==> config.mk <==
export PLATFORM = ihp-sg13g2
export DESIGN_NAME = pipeline_hazard_ctrl_flat
export DESIGN_NICKNAME = d
export VERILOG_FILES = /design/src/rtl/pipeline_hazard_ctrl_if.sv /design/src/rtl/pipeline_hazard_ctrl.sv /design/src/flat_wrapper.sv
export SDC_FILE = /design/constraint.sdc
export NUM_CORES = 1
export LEC_CHECK = 0
export BUFFER_PORTS_ARGS = -buffer_cell sg13g2_buf_2
export CORE_MARGIN = 17
export CORE_UTILIZATION = 35
export CTS_BUF_LIST = sg13g2_buf_2
export CTS_CLUSTER_DIAMETER = 30
export DETAILED_ROUTE_END_ITERATION = 12
export GPL_TIMING_DRIVEN = 0
export SYNTH_ARGS = -nofsm -noshare
export SYNTH_HDL_FRONTEND = slang
export SYNTH_SLANG_ARGS = --single-unit
==> constraint.sdc <==
create_clock -name clk -period 2.4 [get_ports clk]
set_input_delay 0.48 -clock clk [delete_from_list [all_inputs] [get_ports clk]]
set_output_delay 0.48 -clock clk [all_outputs]
set_load 0.005 [all_outputs]
==> src/rtl/pipeline_hazard_ctrl_if.sv <==
// Decode-side bundle for the hazard controller: instruction register/flag usage in,
// stall/issue/squash and performance counters out.
interface pipeline_hazard_ctrl_if #(
  parameter int CNT_W = 16
);
  logic             id_valid;
  logic [4:0]       id_rn;
  logic [4:0]       id_rb;
  logic             id_use_rn;
  logic             id_use_rb;
  logic             id_reg_write;
  logic [4:0]       id_rd;
  logic             id_set_flags;
  logic             id_use_flags;
  logic             id_br_taken;
  logic             stall;
  logic             issue;
  logic             squash;
  logic [CNT_W-1:0] stall_cnt;
  logic [CNT_W-1:0] retire_cnt;

  modport master (
    output id_valid, id_rn, id_rb, id_use_rn, id_use_rb, id_reg_write,
           id_rd, id_set_flags, id_use_flags, id_br_taken,
    input  stall, issue, squash, stall_cnt, retire_cnt
  );

  modport slave (
    input  id_valid, id_rn, id_rb, id_use_rn, id_use_rb, id_reg_write,
           id_rd, id_set_flags, id_use_flags, id_br_taken,
    output stall, issue, squash, stall_cnt, retire_cnt
  );
endinterface

==> src/rtl/pipeline_hazard_ctrl.sv <==
// Decode interlock: scoreboard of EX/MEM/WB writers stalls on register/flag RAW hazards
// (no forwarding), squashes the fetch slot after a taken branch, counts stalls/retires.
module pipeline_hazard_ctrl #(
  parameter int CNT_W = 16
) (
  input logic                  clk,
  input logic                  reset,
  pipeline_hazard_ctrl_if.slave bus
);

  typedef struct packed {
    logic       v;
    logic       wr;
    logic [4:0] rd;
    logic       sf;
  } sb_entry_t;

  sb_entry_t        sb_ex;
  sb_entry_t        sb_mem;
  sb_entry_t        sb_wb;
  logic             squash_q;
  logic [CNT_W-1:0] stall_cnt_q;
  logic [CNT_W-1:0] retire_cnt_q;

  logic eff_valid;
  logic reg_haz;
  logic flag_haz;
  logic stall_c;
  logic issue_c;

  // X31 reads as zero, so a pending write to it is never a real dependency.
  function automatic logic reg_hit(input sb_entry_t e, input logic use_rn, input logic [4:0] rn,
                                   input logic use_rb, input logic [4:0] rb);
    logic live;
    live = e.v & e.wr & (e.rd != 5'd31);
    return live & ((use_rn & (rn == e.rd)) | (use_rb & (rb == e.rd)));
  endfunction

  always_comb begin
    eff_valid = bus.id_valid & ~squash_q & ~reset;
    reg_haz   = reg_hit(sb_ex,  bus.id_use_rn, bus.id_rn, bus.id_use_rb, bus.id_rb)
              | reg_hit(sb_mem, bus.id_use_rn, bus.id_rn, bus.id_use_rb, bus.id_rb)
              | reg_hit(sb_wb,  bus.id_use_rn, bus.id_rn, bus.id_use_rb, bus.id_rb);
    flag_haz  = bus.id_use_flags & ((sb_ex.v & sb_ex.sf) | (sb_mem.v & sb_mem.sf) | (sb_wb.v & sb_wb.sf));
    stall_c   = eff_valid & (reg_haz | flag_haz);
    issue_c   = eff_valid & ~stall_c;
  end

  always_ff @(posedge clk) begin
    if (reset) begin
      sb_ex        <= '0;
      sb_mem       <= '0;
      sb_wb        <= '0;
      squash_q     <= 1'b0;
      stall_cnt_q  <= '0;
      retire_cnt_q <= '0;
    end else begin
      sb_ex        <= issue_c ? sb_entry_t'({1'b1, bus.id_reg_write, bus.id_rd, bus.id_set_flags})
                              : sb_entry_t'('0);
      sb_mem       <= sb_ex;
      sb_wb        <= sb_mem;
      // A stalled branch only squashes once it actually issues.
      squash_q     <= issue_c & bus.id_br_taken;
      if (stall_c && (stall_cnt_q != '1))
        stall_cnt_q <= stall_cnt_q + CNT_W'(1);
      if (sb_wb.v && (retire_cnt_q != '1))
        retire_cnt_q <= retire_cnt_q + CNT_W'(1);
    end
  end

  assign bus.stall      = stall_c;
  assign bus.issue      = issue_c;
  assign bus.squash     = squash_q;
  assign bus.stall_cnt  = stall_cnt_q;
  assign bus.retire_cnt = retire_cnt_q;

endmodule

==> src/flat_wrapper.sv <==
// flat-port wrapper written by rule: the top's interface ports become plain ports
module pipeline_hazard_ctrl_flat 
#(
  parameter int CNT_W = 16
)
  (clk, reset, bus_id_valid, bus_id_rn, bus_id_rb, bus_id_use_rn, bus_id_use_rb, bus_id_reg_write, bus_id_rd, bus_id_set_flags, bus_id_use_flags, bus_id_br_taken, bus_stall, bus_issue, bus_squash, bus_stall_cnt, bus_retire_cnt);
  pipeline_hazard_ctrl_if #(.CNT_W(CNT_W)) bus_i ();
  input logic clk;
  input logic reset;
  input wire logic [$bits(bus_i.id_valid)-1:0] bus_id_valid;
  input wire logic [$bits(bus_i.id_rn)-1:0] bus_id_rn;
  input wire logic [$bits(bus_i.id_rb)-1:0] bus_id_rb;
  input wire logic [$bits(bus_i.id_use_rn)-1:0] bus_id_use_rn;
  input wire logic [$bits(bus_i.id_use_rb)-1:0] bus_id_use_rb;
  input wire logic [$bits(bus_i.id_reg_write)-1:0] bus_id_reg_write;
  input wire logic [$bits(bus_i.id_rd)-1:0] bus_id_rd;
  input wire logic [$bits(bus_i.id_set_flags)-1:0] bus_id_set_flags;
  input wire logic [$bits(bus_i.id_use_flags)-1:0] bus_id_use_flags;
  input wire logic [$bits(bus_i.id_br_taken)-1:0] bus_id_br_taken;
  output wire logic [$bits(bus_i.stall)-1:0] bus_stall;
  output wire logic [$bits(bus_i.issue)-1:0] bus_issue;
  output wire logic [$bits(bus_i.squash)-1:0] bus_squash;
  output wire logic [$bits(bus_i.stall_cnt)-1:0] bus_stall_cnt;
  output wire logic [$bits(bus_i.retire_cnt)-1:0] bus_retire_cnt;
  assign bus_i.id_valid = bus_id_valid;
  assign bus_i.id_rn = bus_id_rn;
  assign bus_i.id_rb = bus_id_rb;
  assign bus_i.id_use_rn = bus_id_use_rn;
  assign bus_i.id_use_rb = bus_id_use_rb;
  assign bus_i.id_reg_write = bus_id_reg_write;
  assign bus_i.id_rd = bus_id_rd;
  assign bus_i.id_set_flags = bus_id_set_flags;
  assign bus_i.id_use_flags = bus_id_use_flags;
  assign bus_i.id_br_taken = bus_id_br_taken;
  assign bus_stall = bus_i.stall;
  assign bus_issue = bus_i.issue;
  assign bus_squash = bus_i.squash;
  assign bus_stall_cnt = bus_i.stall_cnt;
  assign bus_retire_cnt = bus_i.retire_cnt;
  pipeline_hazard_ctrl #(.CNT_W(CNT_W)) u_core (.clk(clk), .reset(reset), .bus(bus_i));
endmodule
# Word level (Yosys, flattened, before mapping)
# Index checks and enable logic that the tools add are counted.
# W data, S select, Z words.
[classes]
add_sub_neg = 2
reduce_logical = 3
bitwise_logic = 36
n_mux = 1
eq_ne = 11
[ops]
columns = ["operator", "count"]
rows = [
  ["$add A16 B1 Y16 const B", 2],
  ["$ne A16 B16 Y1 const B", 2],
  ["$eq A5 B5 Y1", 6],
  ["$and A1 B1 Y1", 24],
  ["$ne A5 B5 Y1 const B", 3],
  ["$mux W8", 1],
  ["$or A1 B1 Y1", 8],
  ["$not A1 Y1", 4],
  ["$logic_and A1 B1 Y1", 2],
  ["$reduce_or A2 Y1", 1],
]
[totals]
out_inout_bits = 35
ff_bits = 57
inputBits = 24

# Depth between registers and ports, before layout
# Gate-level depths: netlist (run 1).
[depth]
depth_word = 12
ltp_mapped = 8
mapped_depth_nobuf = 7

# Worst setup path after synthesis (run 1)
# No wires, ideal clock.
[synth_path]
kind = "in2out"
startpoint = "input port bus_id_rn[4]"
endpoint = "output port bus_stall"
path_slack_ps = 594
n_path_buf = 1
t_arrival_ps = 1326
cell_stages = 7
required_time_ps = 1920
cell_sequence = "xor2_1 nor4_1 nand3_1 a221oi_1 or4_1 buf_1 and2_1"
[synth_via]
elab_chain_cells = 8
[synth_lines]
columns = ["item", "line_no", "rtl"]
rows = [
  ["from (decl)", "flat_wrapper.sv:11", "input wire logic [$bits(bus_i.id_rn)-1:0] bus_id_rn;"],
  ["$eq A5 B5 Y1", "pipeline_hazard_ctrl.sv:36", "return live & ((use_rn & (rn == e.rd)) | (use_rb & (rb == e.rd)));"],
  ["$and A1 B1 Y1", "pipeline_hazard_ctrl.sv:36", ""],
  ["$or A1 B1 Y1", "pipeline_hazard_ctrl.sv:36", ""],
  ["$and A1 B1 Y1", "pipeline_hazard_ctrl.sv:36", ""],
  ["$or A1 B1 Y1", "pipeline_hazard_ctrl.sv:42", "| reg_hit(sb_mem, bus.id_use_rn, bus.id_rn, bus.id_use_rb, bus.id_rb)"],
  ["$or A1 B1 Y1 *", "pipeline_hazard_ctrl.sv:43", "| reg_hit(sb_wb, bus.id_use_rn, bus.id_rn, bus.id_use_rb, bus.id_rb);"],
  ["$or A1 B1 Y1 *", "pipeline_hazard_ctrl.sv:45", "stall_c = eff_valid & (reg_haz | flag_haz);"],
  ["$and A1 B1 Y1 *", "pipeline_hazard_ctrl.sv:45", ""],
  ["to (decl)", "flat_wrapper.sv:20", "output wire logic [$bits(bus_i.stall)-1:0] bus_stall;"],
]
# Every way passes the cells marked *; elsewhere a longest branch is shown, timed or not.

# Final worst setup path (run 1)
[layout_path]
startpoint = "input port bus_id_rn[4]"
endpoint = "output port bus_issue"
[layout_via]
elab_chain_cells = 10
[layout_lines]
columns = ["item", "line_no", "rtl"]
rows = [
  ["$eq A5 B5 Y1", "pipeline_hazard_ctrl.sv:36", ""],
  ["$and A1 B1 Y1", "pipeline_hazard_ctrl.sv:36", ""],
  ["$or A1 B1 Y1", "pipeline_hazard_ctrl.sv:36", ""],
  ["$and A1 B1 Y1", "pipeline_hazard_ctrl.sv:36", ""],
  ["$or A1 B1 Y1", "pipeline_hazard_ctrl.sv:42", ""],
  ["$or A1 B1 Y1 *", "pipeline_hazard_ctrl.sv:43", ""],
  ["$or A1 B1 Y1 *", "pipeline_hazard_ctrl.sv:45", ""],
  ["$and A1 B1 Y1 *", "pipeline_hazard_ctrl.sv:45", ""],
  ["$not A1 Y1 *", "pipeline_hazard_ctrl.sv:46", "issue_c = eff_valid & ~stall_c;"],
  ["$and A1 B1 Y1 *", "pipeline_hazard_ctrl.sv:46", ""],
  ["to (decl)", "flat_wrapper.sv:21", "output wire logic [$bits(bus_i.issue)-1:0] bus_issue;"],
]
# Marks and branches as above.

==> flow_summary.toml, run 1 <==
[outcome]
outcome = "finished with violations"
violations = "max-fanout violations"

[placed_design]
place_worst_setup_slack_ns = 0.123
place_congestion = 0.501
place_hpwl_um = 7920
io_buffers = 58

[synth]
ys_ff_latch = 57
syn_area_um2 = 5360
ys_warn_count = 1
seq_area_frac_synth_pct = 52.1
synth_top_area_share_pct = 52.1
synth.largest_area_cell = "dfrbpq_1"
synth.distinct_cells = 32
synthCells = 308
postSynthAreaPerCell_um2 = 17.4
ys_top_cells_by_area = "dfrbpq_1, xor2_1, nor2b_1"

[critical_path]
cp.required_ns = 1.92
path_buf_inv = 4
reg2regPathDepth = 10
critical_path_depth = 10
slowest_delay_ns = 0.28
crit_chain = "buf_2 > xor2_1 > nor4_1 > nand3_1 > a221oi_1 > nor4_2 > and2_1 > buf_1 > buf_2 > buf_2"
startpoint_type = "primary input"
regToRegSetupSlack_ns = 0.60
r2r-start = "u_core.sb_wb[3]$_SDFF_PP0_"
slowest_stage = "a221oi_1"
worstSetupPathType = "primary input to primary output"
timing.rr.end = "u_core.bus.stall_cnt[5]$_SDFFE_PP0P_"
critPathTopFamily = "simple AND/OR/NAND/NOR gates"
cp-end-kind = "primary output"
cp_data_arrival_time_ns = 1.72
path_common_cell = "buf_2"
worstPathMaxFanout = 8

[detailed_routing]
drt_iter0_markers = 79
routed_wirelength_um = 9970
routedWlPerCell_um = 21.8
via_per_inst = 5.23
ant_nets = 0
drc = 0
drt_first_pass_iters = 4
num_vias = 2394

[final_layout]
nets = 477
drive_gt1_share_pct = 18.6
fill_cells = 935
syn_to_final_growth_pct = 22.9
diodes = 0

[clock_network]
clock_latency_ns = 0.31
cts_inserted_buffers = 17
cts_buffer_depth = 2
hold_buffers = 0
clk_pin_slew_ns = 0.05
root_buffer = "buf_2"
cts_tree = "built"
cts.sinks = 57
htree_num_levels = 4

[global_route]
busiest_layer = "Metal2"
grt_util_all_layers_pct = 5.77
use_metal3_pct = 8.87
gr-total-overflow = 0
grt_pass1_vias = 2436
grt_max_degree = 17
grt_pass1_wl_um = 15800
gr-usage-metal2_pct = 14.9
metal4_usage_pct = 0
antenna_found_initial = 0

[timing]
setup_viol = 0
fin_crit_sh_pct = 91.8
slew_violations = 0
hold_violations = 0
fin_ws_ns = 0.198
period_needed_ns = 2.20
rsz0062_at_grt = "false"
max_freq_mhz = 454
finalSetupTns_ns = 0
slew_headroom_pct = 89.0
fin_hold_ws_ns = 0.278
fin_skew_ns = 0.0101
worst_pin_slew_ns = 0.275
drv_fanout = 1

[power_and_ir_drop]
p_leak_nw = 539
vdd_ir_drop_max_v = 0.00706
power.density_nw_per_um2 = 267

[floorplan]
die_area_um2 = 24900
die_h_um = 158
nWellTaps = 0
start_util_pct = 35.9
row_count = 32
ios = 59
die_w_um = 158
core-area_um2 = 14900

[job]
cap_violations = 0

[hold_path]
min_path_cells = 1
worstHoldStart = "u_core.sb_ex[6]$_SDFF_PP0_"
hold_class = "flop to flop"
holdPathEnd = "u_core.sb_mem[6]$_SDFF_PP0_"
cells in the mapped netlist, drive strengths merged:
master   n
nor3    11
nand3b   3
tiehi    1
and4     3
a22oi    1
and2    14
o21ai    9
and3     1
xor2    27
a221oi   4
or4      1
nand2   13
buf     12
xnor2   14
mux2     7
dfrbpq  57
a21o     1
or2      2
or3      5
nand4    7
a21oi   12
inv     14
nor4    11
nor2b   25
nand2b   2
nor2    30
nand3   21
sequential cells by signal (all words and copies together) (netlist names):
| name | flops |
|---|---|
| u_core.sb_mem | 8 |
| u_core.sb_wb | 8 |
| u_core.bus.stall_cnt | 16 |
| u_core.sb_ex | 8 |
| u_core.bus.retire_cnt | 16 |
| u_core.bus.squash | 1 |
area by class of cell:
cell class	count	area [um^2]	area share, %
plain buffers	12	99.8	1.51
clock buffers	17	154	2.34
clock inverters	7	38.1	0.578
inverters	14	76.2	1.16
multi-input cells	224	2400	36.4
flip-flops and latches	57	2790	42.4
tie cells	57	414	6.28
repair buffers	70	615	9.34
timing repair:
action | 4_1_cts | 5_1_grt
resized for setup | 0 | 3
setup buffers | 0 | 2
setup endpoints to repair | 0 | 1
per-stage QoR:
stage               area (um^2)  instances  power [W]  util [%]
floorplan                  5770        364    0.00137         -
global placement           6290        422    0.00140      42.2
detailed placement         6370        432    0.00141      42.7
CTS                        6560        456    0.00177      44.0
global route               6590        458    0.00183      44.2
finish                     6590        458    0.00176      44.2
report_power, final:
part | internal, W | switching (W)
combinational | 0.0000371 | 0.0000486
sequential | 0.00129 | 0.00000787
clock | 0.000146 | 0.000223
total | 0.00148 | 0.000280
metal layers:
layer,wire [um],vias to the layer above
Metal1,-,1327
Metal5,0,-
Metal2,5620,1026
Metal4,180,0
Metal3,4170,41
how the worst max path moves through the flow:
stage,start,to,slack [ns]
floorplan,bus_id_rn[4],bus_stall,0.59
global placement,bus_id_rn[4],bus_issue,0.18
detailed placement,bus_id_rn[4],bus_issue,0.12
CTS,bus_id_rn[4],bus_issue,0.12
global route,u_core.sb_ex[4]$_SDFF_PP0_,bus_issue,0.01
finish,bus_id_rn[4],bus_issue,0.20
cells in the final DEF (no fill, tap or decap):
master    instances
a21o_1            1
a22oi_1           1
a21oi_1          12
nor3_1           10
o21ai_1           9
nand3_1          21
and2_1           14
dfrbpq_1         57
nand2_1          12
nor4_2            3
nor4_1            8
buf_4             1
or2_1             2
nor2_1           30
a221oi_1          4
and4_1            3
buf_2            79
nor3_2            1
and3_1            1
xnor2_1          14
or4_1             1
nor2b_1          25
nand3b_1          3
buf_1            19
inv_1            21
tiehi            57
nand2_2           1
mux2_1            7
nand2b_1          2
xor2_1           27
nand4_1           7
or3_1             5
cells by family (layout without fill, tap and decap cells):
kind of cell / Yosys count / in the layout / synth area share (%)
AND/OR/NAND/NOR: 149 / 149 / 26.0
flip-flops: 57 / 57 / 52.1
XOR/XNOR: 41 / 41 / 11.1
AO/OA/AOI/OAI: 27 / 27 / 5.08
buffers and inverters: 26 / 120 / 3.25
multiplexers: 7 / 7 / 2.37
other: 1 / 57 / 0.135
Power figures use the tool's default switching activity.
==> run 2, diff against run 1 <==
--- a/config.mk
+++ b/config.mk
@@ -5,6 +5,7 @@
 export SDC_FILE = /design/constraint.sdc
 export NUM_CORES = 1
 export LEC_CHECK = 0
+export ABC_AREA = 1
 export BUFFER_PORTS_ARGS = -buffer_cell sg13g2_buf_2
 export CORE_MARGIN = 17
 export CORE_UTILIZATION = 35
==> run 2 against run 1 <==
The run still ends with max-fanout violations unresolved. Final cell count grew 20%. Critical path depth up 5. Clock power is 1% higher. Sequential power is essentially flat. Sequential share of layout area decreased by 2.6 points. Sequential cell count unchanged. Combinational power grew 12%. Power is 1.1% higher. Utilization is essentially flat. Largest power group unchanged. Highest routed layer unchanged.
==> flow_summary.toml, run 2 <==
[placed_design]
place_hpwl_um = 8690
io_buffers = 57
place_worst_setup_slack_ns = -0.117
place_congestion = 0.480

[detailed_routing]
drt_iter0_markers = 140
num_vias = 2839
routed_wirelength_um = 11000
drc = 0
drt_first_pass_iters = 4
ant_nets = 0
via_per_inst = 5.15
routedWlPerCell_um = 20.0

[power_and_ir_drop]
p_comb_share_pct = 5.4
p_sw_w = 0.000293
vdd_ir_drop_max_v = 0.00300
p_seq_share_pct = 73.5
power.density_nw_per_um2 = 253
internal_power_w = 0.00148
p_leak_nw = 576
power.share.clock_pct = 21.1
swShare_pct = 16.5

[critical_path]
r2r-start = "u_core.bus.retire_cnt[1]$_SDFFE_PP0P_"
cp_data_arrival_time_ns = 2.43
setup.worst_path.start = "u_core.bus.retire_cnt[1]$_SDFFE_PP0P_"
cp-end-kind = "flop"
worstSetupPathType = "flop to flop"
worstPathMaxFanout = 8
cp.required_ns = 2.59
startpoint_type = "flop"

[synth]
ys_top_cells_by_area = "dfrbpq_1, nand2_1, nor2_1"
synth_top_area_share_pct = 48.5
ys_warn_count = 1
synth_top_flop_cell = "dfrbpq_1"
seq_area_frac_synth_pct = 48.5
ys_ff_latch = 57
synth_common_cells = "nand2_1, dfrbpq_1, inv_1"
synth.distinct_cells = 25
postSynthAreaPerCell_um2 = 14.6
syn_area_um2 = 5760
synthCells = 394
synth.most_common_cell = "nand2_1"
synth.largest_area_cell = "dfrbpq_1"

[timing]
finalSetupTns_ns = 0
slew_violations = 0
hold_violations = 0
rsz0062_at_grt = "false"
fin_ws_ns = 0.160
fin_crit_sh_pct = 93.3
setup_viol = 0
slew_headroom_pct = 88.8
max_freq_mhz = 446
worst_pin_slew_ns = 0.280
period_needed_ns = 2.24
fin_skew_ns = 0.0101
drv_fanout = 1

[floorplan]
ios = 59
row_count = 33
start_util_pct = 36.1
die_w_um = 162
core-area_um2 = 15900
die_h_um = 162
die_area_um2 = 26300
nWellTaps = 0

[global_route]
grt_pass1_wl_um = 17600
grt_max_degree = 17
gr-total-overflow = 0
grt_pass1_vias = 2829
antenna_found_initial = 0
grt_util_all_layers_pct = 5.93

[hold_path]
worstHoldStart = "u_core.sb_mem[6]$_SDFF_PP0_"
hold_class = "flop to flop"

[outcome]
outcome = "finished with violations"
violations = "max-fanout violations"

[job]
cap_violations = 0

[clock_network]
htree_num_levels = 4
hold_buffers = 0
cts_buffer_depth = 2
cts.sinks = 57
root_buffer = "buf_2"
cts_inserted_buffers = 17
cts_tree = "built"
clk_pin_slew_ns = 0.06
clock_latency_ns = 0.32

[final_layout]
final_common_cell = "buf_2"
diodes = 0
drive_gt1_share_pct = 19.4
syn_to_final_growth_pct = 22.0
nets = 570
layout_common_cells = "buf_2, inv_1, nand2_1, tiehi, dfrbpq_1"
==> run 2: changes by cell type after synthesis, sizes merged, moves of 6 or more <==
cell | previous run | this run
a21oi | 12 | 30
and2 | 14 | 1
inv | 14 | 53
mux2 | 7 | 0
nand2 | 13 | 64
nand3 | 21 | 27
nor2 | 30 | 53
nor3 | 11 | 23
nor4 | 11 | 1
xor2 | 27 | 14
==> run 2: metrics by stage <==
step	util, %	std cells	power [W]	area [um^2]	hold slack (ns)
6_report	44.1	551	0.00178	7030	0.269
3_3_place_gp	41.9	507	0.00142	6680	0.257
3_5_place_dp	42.4	518	0.00142	6760	0.262
5_1_grt	44.1	551	0.00184	7030	0.249
4_1_cts	43.7	543	0.00179	6960	0.271
2_1_floorplan	-	450	0.00138	6160	0.249
==> run 2: cell type report <==
type | count | area (um^2)
Sequential cell | 57 | 2790
Clock inverter | 7 | 38.1
Multi-Input combinational cell | 272 | 2560
Inverter | 53 | 290
Fill cell | 1013 | 8900
Timing Repair Buffer | 77 | 666
Buffer | 11 | 107
Clock buffer | 17 | 154
Tie cell | 57 | 414
==> run 2: final timing paths <==
kind / cells past startpoint / slack [ns] / to
worst max-delay path: 15 / 0.16 / u_core.bus.retire_cnt[8]$_SDFFE_PP0P_
worst min-delay path: 2 / 0.27 / u_core.sb_wb[6]$_SDFF_PP0_
worst max register to register: 15 / 0.16 / u_core.bus.retire_cnt[8]$_SDFFE_PP0P_
worst min register to register: 2 / 0.27 / u_core.sb_wb[6]$_SDFF_PP0_
==> run 2: power by group through the flow <==
stage	Sequential (W)	Clock, W	Combinational (W)
3_5_place_dp	0.00133	0	0.0000949
6_report	0.00131	0.000374	0.0000961
4_1_cts	0.00130	0.000386	0.0000953
5_1_grt	0.00130	0.000432	0.000109
2_1_floorplan	0.00132	0	0.0000579
3_3_place_gp	0.00133	0	0.0000898
==> run 2: cells by family (layout without fill, tap and decap cells) <==
logic type | Yosys count | after routing | share of synthesized area (%)
buffers and inverters | 64 | 165 | 6.87
XOR/XNOR | 31 | 31 | 7.82
AND/OR/NAND/NOR | 200 | 200 | 29.7
AO/OA/AOI/OAI | 41 | 41 | 7.03
flip-flops | 57 | 57 | 48.5
other | 1 | 57 | 0.126
==> run 2: critical path: stages, from the launching register on <==
cell and delay, ns:
dfrbpq_1 0.22, nand2_2 0.10, nor3_2 0.16, nand4_1 0.20, nor3_2 0.19, nand3_1 0.18, nor3_2 0.13, nand3_1 0.10
buf_4 0.10, buf_1 0.14, nand2_2 0.07, buf_2 0.14, buf_8 0.10, buf_2 0.15, a21oi_1 0.07, nor2_2 0.07
==> run 2: layer usage <==
metal	vias to the layer above	wire length, um	GRT usage, %
Metal1	1536	-	-
Metal2	1235	6050	15.5
Metal3	68	4670	8.97
Metal4	0	295	0.0348
Metal5	-	0	0
==> run 2: timing repair <==
item	4_1_cts	5_1_grt
endpoints found under the setup margin	8	9
pin swaps	1	5
resized for setup	1	3
setup buffers	1	8
==> run 3, diff against run 2 <==
--- a/config.mk
+++ b/config.mk
@@ -8,11 +8,12 @@
 export ABC_AREA = 1
 export BUFFER_PORTS_ARGS = -buffer_cell sg13g2_buf_2
 export CORE_MARGIN = 17
-export CORE_UTILIZATION = 35
+export CORE_UTILIZATION = 62
 export CTS_BUF_LIST = sg13g2_buf_2
 export CTS_CLUSTER_DIAMETER = 30
 export DETAILED_ROUTE_END_ITERATION = 12
 export GPL_TIMING_DRIVEN = 0
+export PLACE_DENSITY = 0.89
 export SYNTH_ARGS = -nofsm -noshare
 export SYNTH_HDL_FRONTEND = slang
 export SYNTH_SLANG_ARGS = --single-unit
==> run 3 against run 2 <==
The flow still finishes with violations (max-fanout violations). First-iteration DRC count is 76% higher. Largest cell class unchanged. Clock power down 2%. Utilization is 36 points higher. Sequential power about the same. Sequential cell count is the same. Die area fell by 35%. Register-to-register slack about the same. Routed wire length down 1.3%. Combinational power up 1%. Final cell count decreased by 0.36%. Maximum frequency shrank 0.49%. Via count grew 0.77%.
==> flow_summary.toml, run 3 (synthesis gave the netlist of run 2 again) <==
[floorplan]
die_w_um = 130
core-area_um2 = 8710
die_area_um2 = 17000
row_count = 24
ios = 59
nWellTaps = 0
die_h_um = 130
start_util_pct = 66.1

[power_and_ir_drop]
vdd_ir_drop_max_v = 0.00602
internal_power_w = 0.00148
p_comb_share_pct = 5.5
power.share.clock_pct = 20.7
p_seq_share_pct = 73.8
power.density_nw_per_um2 = 252
p_leak_nw = 139
swShare_pct = 16.2
p_sw_w = 0.000286

[final_layout]
diodes = 0
layout_common_cells = "buf_2, inv_1, nand2_1, tiehi, dfrbpq_1"
nets = 568
post-route-util_pct = 80.5
drive_gt1_share_pct = 19.3
syn_to_final_growth_pct = 21.7
final_common_cell = "buf_2"
fill_cells = 387

[critical_path]
timing.rr.end = "u_core.bus.retire_cnt[10]$_SDFFE_PP0P_"
cp-end-kind = "flop"
reg2regPathDepth = 15
cp.required_ns = 2.59
setup.worst_path.start = "u_core.bus.retire_cnt[0]$_SDFFE_PP0P_"
crit_end = "u_core.bus.retire_cnt[10]$_SDFFE_PP0P_"
startpoint_type = "flop"
regToRegSetupSlack_ns = 0.15
cp_data_arrival_time_ns = 2.44
worstSetupPathType = "flop to flop"
r2r-start = "u_core.bus.retire_cnt[0]$_SDFFE_PP0P_"
worstPathMaxFanout = 8

[timing]
slew_headroom_pct = 90.5
max_freq_mhz = 444
slew_violations = 0
fin_ws_ns = 0.149
fin_crit_sh_pct = 93.8
fin_skew_ns = 0.00974
period_needed_ns = 2.25
setup_viol = 0
worst_pin_slew_ns = 0.239
drv_fanout = 1
hold_violations = 0

[clock_network]
clk_pin_slew_ns = 0.05
cts_buffer_depth = 2
cts_inserted_buffers = 17
clock_latency_ns = 0.31
hold_buffers = 0
root_buffer = "buf_2"
htree_num_levels = 4
cts_tree = "built"
cts.sinks = 57

[global_route]
grt_max_degree = 17
gr-total-overflow = 0
antenna_found_initial = 0
grt_pass1_vias = 2875
grt_util_all_layers_pct = 8.93
grt_pass1_wl_um = 17300

[placed_design]
place_worst_setup_slack_ns = -0.167
io_buffers = 57
place_hpwl_um = 8520
place_congestion = 0.519

[outcome]
outcome = "finished with violations"
violations = "max-fanout violations"

[job]
cap_violations = 0

[detailed_routing]
routed_wirelength_um = 10900
drt_first_pass_iters = 4
drc = 0
drt_iter0_markers = 247
via_per_inst = 5.21
num_vias = 2861
routedWlPerCell_um = 19.8
ant_nets = 0

[hold_path]
hold_class = "flop to flop"
-- run 3: cell types whose count changed in the layout (fill, tap and decap cells not counted) --
cell	previous run	this run
inv_1	59	60
inv_2	1	0
buf_1	25	23
-- run 3: power groups by stage --
stage	logic (W)	registers, W	clock network [W]
2_1_floorplan	0.0000579	0.00132	0
3_5_place_dp	0.0000938	0.00133	0
5_1_grt	0.000108	0.00130	0.000415
3_3_place_gp	0.0000881	0.00132	0
4_1_cts	0.0000944	0.00131	0.000375
6_report	0.0000973	0.00131	0.000366
-- run 3: worst min path at each step --
| stage | depth (start not counted) | slack, ns | endpoint | from |
|---|---|---|---|---|
| 5_1_grt | 2 | 0.27 | u_core.sb_ex[4]$_SDFF_PP0_ | bus_id_rd[3] |
| 3_3_place_gp | 2 | 0.26 | u_core.sb_wb[0]$_SDFF_PP0_ | u_core.sb_mem[0]$_SDFF_PP0_ |
| 6_report | 2 | 0.27 | u_core.sb_wb[6]$_SDFF_PP0_ | u_core.sb_mem[6]$_SDFF_PP0_ |
| 2_1_floorplan | 2 | 0.25 | u_core.sb_mem[6]$_SDFF_PP0_ | u_core.sb_ex[6]$_SDFF_PP0_ |
| 3_5_place_dp | 2 | 0.26 | u_core.sb_wb[6]$_SDFF_PP0_ | u_core.sb_mem[6]$_SDFF_PP0_ |
| 4_1_cts | 2 | 0.27 | u_core.sb_wb[6]$_SDFF_PP0_ | u_core.sb_mem[6]$_SDFF_PP0_ |
-- run 3: critical path, cell delays in order, from the launching register on --
cell,delay (ns)
dfrbpq_2,0.22
nand2_2,0.09
nor3_2,0.13
nand4_1,0.19
nor3_2,0.17
nand3_1,0.20
nor3_2,0.17
nand3_1,0.11
buf_4,0.10
buf_1,0.14
nand2_2,0.07
buf_2,0.14
buf_8,0.10
buf_2,0.15
nand2_2,0.07
a21oi_2,0.06
-- run 3: final cells by class --
cell class | instances | area (um^2) | share of cell area, %
Buffer | 11 | 107 | 1.53
Clock inverter | 7 | 38.1 | 0.544
Timing Repair Buffer | 75 | 651 | 9.29
Sequential cell | 57 | 2790 | 39.9
Multi-Input combinational cell | 272 | 2560 | 36.6
Tie cell | 57 | 414 | 5.90
Inverter | 53 | 288 | 4.12
Clock buffer | 17 | 154 | 2.20
-- run 3: repair_timing --
| action | CTS | global route |
|---|---|---|
| gates resized for setup | 1 | 2 |
| setup endpoints to repair | 8 | 8 |
| pin swaps | 1 | 4 |
| setup buffers | 1 | 6 |
-- run 3: per-stage QoR --
stage / total power, W / hold slack (ns) / setup TNS [ns] / std cells / cell area (um^2)
2_1_floorplan: 0.00138 / 0.249 / 0 / 450 / 6160
3_3_place_gp: 0.00141 / 0.257 / 0 / 507 / 6680
3_5_place_dp: 0.00142 / 0.257 / -1.21 / 518 / 6760
4_1_cts: 0.00177 / 0.268 / 0 / 543 / 6960
5_1_grt: 0.00183 / 0.269 / -0.00916 / 549 / 7010
6_report: 0.00177 / 0.272 / 0 / 549 / 7010
-- run 3: per-layer routing --
layer	part of all wire (%)	vias up	wire (um)	global-route usage, %
Metal1	-	1531	-	-
Metal2	56	1251	6140	23.8
Metal3	40	74	4330	13.3
Metal4	3.3	5	357	0.0825
Metal5	0.40	-	43	0
